--- config.mk ---
export PLATFORM = asap7
export DESIGN_NAME = vaelix_key_conditioner
export DESIGN_NICKNAME = d
export VERILOG_FILES = /design/src/rtl/vaelix_key_conditioner.sv
export SDC_FILE = /design/constraint.sdc
export NUM_CORES = 1
export LEC_CHECK = 0
export BUFFER_PORTS_ARGS = -buffer_cell BUFx2_ASAP7_75t_R
export CAP_MARGIN = 20
export CORE_MARGIN = 1.5
export CORE_UTILIZATION = 40
export CORNER = TC
export CTS_CLUSTER_DIAMETER = 25
export DETAILED_ROUTE_END_ITERATION = 7
export GPL_ROUTABILITY_DRIVEN = 0
export GPL_TIMING_DRIVEN = 0
export PLACE_DENSITY_LB_ADDON = 0.08
export SLEW_MARGIN = 0
export SYNTH_ARGS = -nofsm -noshare
export SYNTH_HDL_FRONTEND = slang
export SYNTH_SLANG_ARGS = --single-unit
--- constraint.sdc ---
# times in ps, capacitances in fF
create_clock -name clk -period 400 [get_ports clk]
set_clock_uncertainty 20 [all_clocks]
set_input_delay 20 -clock clk [delete_from_list [all_inputs] [get_ports clk]]
set_output_delay 20 -clock clk [all_outputs]
set_load 3 [all_outputs]
--- src/rtl/vaelix_key_conditioner.sv ---
// rtl/vaelix_key_conditioner.sv - debounced DIP-switch key entry with verdict tracking and lockout
// Presents the debounced switch key on each commit and locks out after MAX_FAILS failed attempts.
module vaelix_key_conditioner #(
  parameter int DEBOUNCE_CYCLES = 16,
  parameter int MAX_FAILS       = 3,
  parameter int VERDICT_TIMEOUT = 8,
  parameter int LOCKOUT_CYCLES  = 1024
) (
  input  logic       clk,
  input  logic       rst_n,
  input  logic       ena,
  input  logic [7:0] sw_in,
  input  logic       commit_btn,
  input  logic       auth_pass,
  input  logic       auth_fail,
  output logic [7:0] key_out,
  output logic       key_valid,
  output logic       lockout,
  output logic [1:0] fail_count
);

  localparam int TW = $clog2(VERDICT_TIMEOUT + 1);
  localparam int LW = $clog2(LOCKOUT_CYCLES + 1);
  localparam logic [7:0]    DEB_LAST   = 8'(DEBOUNCE_CYCLES - 1);
  localparam logic [7:0]    DEB_MAX    = 8'(DEBOUNCE_CYCLES);
  localparam logic [1:0]    FAIL_LIMIT = 2'(MAX_FAILS);
  localparam logic [TW-1:0] TIMER_LAST = TW'(VERDICT_TIMEOUT - 1);
  localparam logic [TW-1:0] TIMER_ONE  = TW'(1);
  localparam logic [LW-1:0] LOCK_LOAD  = LW'(LOCKOUT_CYCLES);
  localparam logic [LW-1:0] LOCK_ONE   = LW'(1);

  typedef enum logic [2:0] {
    S_IDLE = 3'b001,
    S_WAIT = 3'b010,
    S_LOCK = 3'b100
  } state_t;

  logic [7:0]    sw_s1, sw_s2, sw_prev, sw_cnt, sw_deb;
  logic          btn_s1, btn_s2, btn_prev, btn_deb;
  logic [7:0]    btn_cnt;
  logic          btn_armed, commit_evt;
  logic          sw_hit, btn_hit;
  state_t        state;
  logic [TW-1:0] timer;
  logic [LW-1:0] lock_cnt;
  logic          key_valid_q;
  logic          verdict_fail;
  logic [1:0]    fails_next;

  // A hit is the edge on which a stability counter reaches DEBOUNCE_CYCLES.
  assign sw_hit  = (sw_s2 == sw_prev) && (sw_cnt == DEB_LAST);
  assign btn_hit = (btn_s2 == btn_prev) && (btn_cnt == DEB_LAST);

  always_ff @(posedge clk or negedge rst_n) begin
    if (!rst_n) begin
      sw_s1      <= 8'h00;
      sw_s2      <= 8'h00;
      sw_prev    <= 8'h00;
      sw_cnt     <= 8'h00;
      sw_deb     <= 8'h00;
      btn_s1     <= 1'b0;
      btn_s2     <= 1'b0;
      btn_prev   <= 1'b0;
      btn_cnt    <= 8'h00;
      btn_deb    <= 1'b0;
      btn_armed  <= 1'b0;
      commit_evt <= 1'b0;
    end else if (ena) begin
      sw_s1   <= sw_in;
      sw_s2   <= sw_s1;
      sw_prev <= sw_s2;
      if (sw_s2 != sw_prev)
        sw_cnt <= 8'h00;
      else if (sw_cnt != DEB_MAX)
        sw_cnt <= sw_cnt + 8'd1;
      if (sw_hit)
        sw_deb <= sw_s2;

      btn_s1   <= commit_btn;
      btn_s2   <= btn_s1;
      btn_prev <= btn_s2;
      if (btn_s2 != btn_prev)
        btn_cnt <= 8'h00;
      else if (btn_cnt != DEB_MAX)
        btn_cnt <= btn_cnt + 8'd1;
      if (btn_hit)
        btn_deb <= btn_s2;
      // A button held through reset must be seen released before it can commit.
      if (btn_hit && !btn_s2)
        btn_armed <= 1'b1;
      commit_evt <= btn_hit && btn_s2 && !btn_deb && btn_armed;
    end
  end

  // A verdict pulse wins over a timeout landing on the same edge.
  assign verdict_fail = auth_fail || (!auth_pass && (timer == TIMER_LAST));
  assign fails_next   = fail_count + 2'd1;
  assign key_valid    = key_valid_q & ena;

  always_ff @(posedge clk or negedge rst_n) begin
    if (!rst_n) begin
      state       <= S_IDLE;
      key_out     <= 8'h00;
      key_valid_q <= 1'b0;
      lockout     <= 1'b0;
      fail_count  <= 2'd0;
      timer       <= '0;
      lock_cnt    <= '0;
    end else if (!ena) begin
      key_valid_q <= 1'b0;
    end else begin
      key_valid_q <= 1'b0;
      case (state)
        S_IDLE: begin
          if (commit_evt) begin
            key_out     <= sw_deb;
            key_valid_q <= 1'b1;
            timer       <= '0;
            state       <= S_WAIT;
          end
        end
        S_WAIT: begin
          if (verdict_fail) begin
            fail_count <= fails_next;
            if (fails_next == FAIL_LIMIT) begin
              state    <= S_LOCK;
              key_out  <= 8'h00;
              lockout  <= 1'b1;
              lock_cnt <= LOCK_LOAD;
            end else begin
              state <= S_IDLE;
            end
          end else if (auth_pass) begin
            fail_count <= 2'd0;
            state      <= S_IDLE;
          end else begin
            timer <= timer + TIMER_ONE;
          end
        end
        S_LOCK: begin
          if (lock_cnt == LOCK_ONE) begin
            state      <= S_IDLE;
            lockout    <= 1'b0;
            fail_count <= 2'd0;
          end else begin
            lock_cnt <= lock_cnt - LOCK_ONE;
          end
        end
        default: begin
          state    <= S_LOCK;
          key_out  <= 8'h00;
          lockout  <= 1'b1;
          lock_cnt <= LOCK_LOAD;
        end
      endcase
    end
  end

endmodule

==> results of run 1 <==
-- kinds of logic (layout without fill, tap and decap cells) --
group           after synthesis  in the layout  share of synthesized area
other cells                   1             84                   0.000686
buf+inv                      75            164                     0.0652
xor+xnor                     14             14                     0.0352
simple gates                125            125                      0.188
compound gates              119            119                      0.211
flops                        84             84                      0.500
-- registers in the layout, indices dropped and copies added, names as in the netlist, 2 cells and up --
name,count
btn_cnt,8
fail_count,2
key_out,8
lock_cnt,11
state,3
sw_cnt,8
sw_deb,8
sw_prev,8
sw_s1,8
sw_s2,8
timer,4
-- per-layer routing --
layer	vias up	global-route usage
M7	-	0
M6	0	0
M5	0	0.0226
M4	26	0.0146
M3	147	0.125
M2	2481	0.134
M1	1673	-
-- power by group through the flow --
stage / clock network [mW] / registers (mW) / logic (mW)
floorplan: 0 / 0.338 / 0.298
global placement: 0 / 0.347 / 0.347
detailed placement: 0 / 0.347 / 0.351
CTS: 0.153 / 0.341 / 0.362
global route: 0.162 / 0.346 / 0.381
finish: 0.151 / 0.341 / 0.360
-- cells in the mapped netlist, types with 7 or more instances --
| cell type | instances | area (µm²) |
|---|---|---|
| AND4x1 | 11 | 1.12 |
| AND2x2 | 10 | 0.875 |
| AND3x1 | 14 | 1.22 |
| DFFASRHQNx1 | 84 | 31.8 |
| AO21x1 | 19 | 1.66 |
| XNOR2x2 | 12 | 1.92 |
| NOR2x1 | 21 | 1.84 |
| INVx1 | 54 | 2.36 |
| OA211x2 | 13 | 1.52 |
| OR3x1 | 7 | 0.612 |
| OA21x2 | 38 | 3.88 |
| OAI21x1 | 13 | 1.52 |
| NAND2x1 | 39 | 3.41 |
| AOI21x1 | 12 | 1.40 |
| BUFx2 | 11 | 0.802 |
| OR4x1 | 7 | 0.714 |
-- critical path, stage by stage (launching register included) --
cell         delay, ps
DFFASRHQNx1         83
AND4x2              55
AND5x2              51
NOR2x1              40
AND2x2              33
AO21x2              24
-- final cells by class --
type,count,share of cell area
tie,84,0.0475
clock buffer,13,0.0183
inverter,57,0.0328
multi-input combinational,258,0.358
clock inverter,3,0.00320
tap,92,0.0347
timing repair buffer,73,0.0736
buffer,18,0.0209
sequential,84,0.411
-- layout by cell type, fill, tap and decap left out, drive strengths merged, types with 5 or more instances in the layout --
cell	count
AOI21	12
XNOR2	12
NAND2	39
OR4	7
AND5	5
OA21	38
DFFASRHQN	84
BUF	104
AND3	14
AO32	6
AND2	10
OR3	7
NOR2	22
AND4	12
OA211	13
TIEHI	84
OAI21	13
AO21	23
INV	60
-- how the worst max path moves through the flow --
stage	end	slack, ps	cells after the start
2_1_floorplan	key_out[1]$_DFFE_PN0P_	103	7
3_3_place_gp	key_out[6]$_DFFE_PN0P_	87	7
3_5_place_dp	key_out[7]$_DFFE_PN0P_	86	7
4_1_cts	lock_cnt[0]$_DFFE_PN0P_	87	5
5_1_grt	lock_cnt[10]$_DFFE_PN0P_	77	5
6_report	lock_cnt[0]$_DFFE_PN0P_	85	5
==> impl_metrics.json, run 1 <==
{
  "fin_area_um2": 77.4,
  "cp_max_fo": 9,
  "seq_area_um2": 31.8,
  "postCtsSetupBuffers": 0,
  "post-route-period-util": 0.787,
  "grt_max_degree": 46,
  "min_path_type": "input port to asynchronous set/reset pin",
  "die-area_um2": 244,
  "rsz0062_at_grt": "no",
  "rows": 46,
  "grt_first_pass_wirelength_mm": 1.95,
  "worst_pin_slew_ps": 184,
  "r2r_slack_ps": 85,
  "rr_startpoint": "lock_cnt[6]$_DFFE_PN0P_",
  "synth_cell_types": 38,
  "status": "finished clean",
  "boundaryPins": 26,
  "finalPower_uw": 852,
  "utilization": 0.495,
  "die_w_um": 15.6,
  "start_util": 0.408,
  "worstSetupPathType": "flip-flop to flip-flop",
  "internal_power_uw": 516,
  "synthArstFlopShare": 1.00,
  "wl_m3_um": 589,
  "synth_warnings": 1,
  "drt_iter0_drc": 160,
  "finalCriticalPeriod_ps": 315,
  "crit_path_start_kind": "flip-flop",
  "swShare": 0.394,
  "dpl-instance-area_um2": 72.2,
  "num_vias": 4327,
  "grt_pass1_vias": 4121,
  "netlist_area_um2": 63.7,
  "cts_tree": "done",
  "drt-pass1-iter-count": 4,
  "ctsHoldBuffers": 48,
  "clk_latency_ps": 65,
  "syn_area_per_cell_um2": 0.152,
  "crit_start": "lock_cnt[6]$_DFFE_PN0P_",
  "finalHoldViolCount": 0,
  "final_cells": 682,
  "synth_flop_cell": "DFFASRHQNx1",
  "pwr-share-seq": 0.400,
  "n_antenna_cell": 0,
  "postCtsResizedCells": 0,
  "cts.clk_slew.worst_paths_ps": 25,
  "routedWlPerCell_um": 1.70,
  "ys_ff_latch": 84,
  "drt-m2-wl_um": 480,
  "p_leak_nw": 50.5,
  "viasPerCell": 6.34,
  "maxCapViolCount": 0,
  "fillers": 845,
  "pre_cts_slack_ps": 86.1,
  "fin_ws_ps": 85.3,
  "drive_gt1_frac": 0.344,
  "grt_util_all_layers": 0.0610,
  "setup_tns_ps": 0,
  "cts_buffer_depth": 2,
  "coreArea_um2": 156,
  "synth_cells": 418,
  "ir_drop_mv": 2.43,
  "crit_required_ps": 440,
  "placed_cells": 618,
  "power.density_mw_per_mm2": 11000,
  "cts_made_buffers": 9,
  "rr_endpoint": "lock_cnt[0]$_DFFE_PN0P_",
  "worstSetupEndpointType": "flip-flop",
  "fin_hold_ws_ps": 9.97,
  "power_switching_uw": 336,
  "rr_worst_depth": 5,
  "setup_viol": 0,
  "area_growth_pct": 21.5,
  "timing.fmax_mhz": 3180,
  "overflow": 0,
  "nets": 599,
  "ant_nets": 0,
  "clock_sinks": 84,
  "die_h_um": 15.6,
  "cp.arrival_ps": 355,
  "htreeDepth": 3,
  "wirelength_mm": 1.16,
  "highest_layer": "M5",
  "routed-wl-m4_um": 60,
  "remaining_drc_errors": 0,
  "final_max_slew_viol_count": 0,
  "io_buffers": 24,
  "p_clk_frac": 0.177,
  "multi_input_area_um2": 27.7,
  "p_comb_frac": 0.423,
  "synth-seq-area-share": 0.500,
  "hpwl_um": 799,
  "clock-root-buffer": "BUFx4",
  "relSlewSlack": 0.424
}
Power figures use the tool's default switching activity.
==> run 2, diff against run 1 <==
Clock period 400 ps to 279 ps, I/O delays scaled along.
==> run 2 against run 1 <==
Largest cell class unchanged. Combinational power rose by 86%. Critical path depth rose by 1. Largest power group unchanged. First-iteration DRC count fell by 38%. Clock power rose by 42%. Register-to-register slack got worse by 92 ps. Setup slack got worse by 92 ps. Highest routed layer unchanged. The flow now finishes with violations (negative setup slack). Sequential cell count did not move. Sequential share of layout area fell by 2.7 points.
==> impl_metrics.json, run 2 (synthesis gave the netlist of run 1 again) <==
{
  "worst-path-buf-inv": 2,
  "boundaryPins": 26,
  "ir_drop_mv": 4.09,
  "maxCapViolCount": 0,
  "fin_area_um2": 82.9,
  "crit_start": "state[0]$_DFFE_PN1P_",
  "worst_pin_slew_ps": 109,
  "fin_ws_ps": -6.22,
  "crit_chain": "BUFx3 > OR3x1 > OA21x2 > BUFx3 > OA211x2 > AOI21x1",
  "pwr-share-seq": 0.344,
  "min_path_type": "input port to flip-flop",
  "final_cells": 735,
  "p_comb_frac": 0.497,
  "die_h_um": 15.6,
  "cts_tree": "done",
  "finalCriticalPeriod_ps": 285,
  "coreArea_um2": 156,
  "crit_required_ps": 308,
  "overflow": 0,
  "grt_pass1_vias": 4266,
  "rsz0062_at_grt": "yes",
  "rows": 46,
  "timing.fmax_mhz": 3510,
  "violations": "negative setup slack",
  "nets": 653,
  "final_max_slew_viol_count": 0,
  "cp_max_fo": 4,
  "viasPerCell": 6.24,
  "fillers": 841,
  "relSlewSlack": 0.661,
  "critPathSlowestCell": "DFFASRHQNx1",
  "grt_first_pass_wirelength_mm": 1.97,
  "cts.clk_slew.worst_paths_ps": 25,
  "p_leak_nw": 58.6,
  "clock_sinks": 84,
  "die_w_um": 15.6,
  "crit_path_start_kind": "flip-flop",
  "worstSetupPathType": "flip-flop to flip-flop",
  "power.density_mw_per_mm2": 16200,
  "post-route-period-util": 1.02,
  "crit_family": "compound AO/OA/AOI/OAI gates",
  "grt_max_degree": 38,
  "largest_reg_flops": 11,
  "placed_cells": 619,
  "p_clk_frac": 0.159,
  "power_switching_uw": 511,
  "htreeDepth": 3,
  "area_growth_pct": 30.1,
  "n_antenna_cell": 0,
  "worstSetupEndpointType": "flip-flop",
  "internal_power_uw": 835,
  "final_cell_mix": "DFFASRHQNx1, TIEHIx1, BUFx2",
  "top_register": "lock_cnt",
  "cp.arrival_ps": 314,
  "remaining_drc_errors": 0,
  "cts_buffer_depth": 2,
  "num_vias": 4589,
  "drive_gt1_frac": 0.414,
  "finalPower_mw": 1.35,
  "drt-pass1-iter-count": 4,
  "swShare": 0.380,
  "wirelength_mm": 1.19,
  "pre_cts_slack_ps": -31.1,
  "rr_startpoint": "state[0]$_DFFE_PN1P_",
  "start_util": 0.408,
  "drt_iter0_drc": 99,
  "hp-start": "auth_fail",
  "cpPeakStageDelay_ps": 79,
  "path_common_cell": "BUFx3",
  "grt_util_all_layers": 0.0612,
  "clk_latency_ps": 64,
  "cts_made_buffers": 9,
  "dpl-instance-area_um2": 72.8,
  "die-area_um2": 244,
  "hpwl_um": 806,
  "ant_nets": 0,
  "finalHoldViolCount": 0,
  "status": "finished, violations left",
  "setup_viol": 10,
  "routedWlPerCell_um": 1.61,
  "io_buffers": 24,
  "clock-root-buffer": "BUFx4"
}
-- run 2: path summary, 6_finish.rpt --
check                                                 end  slack [ps]  cells past startpoint
worst max register to register     key_out[0]$_DFFE_PN0P_          -6                      6
worst max-delay path               key_out[0]$_DFFE_PN0P_          -6                      6
min in group asynchronous          key_out[4]$_DFFE_PN0P_          17                      6
max in group asynchronous          btn_cnt[7]$_DFFE_PN0P_         102                      8
worst min register to register     key_out[1]$_DFFE_PN0P_          37                      1
worst min-delay path            fail_count[0]$_DFFE_PN0P_          11                      6
-- run 2: worst reg2reg max path, stage by stage (launching register included) --
cell	delay, ps
DFFASRHQNx1	79
BUFx3	31
OR3x1	34
OA21x2	32
BUFx3	23
OA211x2	39
AOI21x1	13
-- run 2: layer usage --
metal	vias to the layer above	global-route usage	wire (µm)
M1	1780	-	-
M2	2573	0.140	495
M3	208	0.124	586
M4	28	0.0136	73
M5	0	0.0211	30
M6	0	0	0
M7	-	0	0
-- run 2: power groups by stage --
stage	registers, mW	clock network [mW]	logic (mW)
finish	0.464	0.214	0.668
global route	0.469	0.230	0.702
CTS	0.465	0.219	0.641
detailed placement	0.498	0	0.509
global placement	0.497	0	0.502
floorplan	0.486	0	0.432
-- run 2: cell type report --
type / instances / area (µm²) / share of cell area
tap: 92 / 2.68 / 0.0323
sequential: 84 / 31.8 / 0.384
clock inverter: 3 / 0.248 / 0.00299
timing repair buffer: 130 / 10.9 / 0.131
inverter: 57 / 2.54 / 0.0306
clock buffer: 12 / 1.37 / 0.0165
buffer: 15 / 1.34 / 0.0162
tie: 84 / 3.67 / 0.0443
multi-input combinational: 258 / 28.4 / 0.342
-- run 2: per-stage QoR --
stage | hold WS (ps) | utilization | setup TNS (ps)
after floorplan | -32.7 | - | -125
after global placement | 17.6 | 0.462 | -616
after detailed placement | 2.44 | 0.466 | -634
after CTS | 8.70 | 0.525 | -43.3
after global routing | 7.65 | 0.531 | -130
final | 11.2 | 0.531 | -44.5
-- run 2: what timing repair did --
action | in CTS | in global routing
setup endpoints to repair | 39 | 32
endpoints found under the hold margin | 78 | 0
pin swaps | 18 | 25
gates resized for setup | 3 | 9
hold buffers | 48 | 0
setup buffers | 47 | 8
cloned | 0 | 1
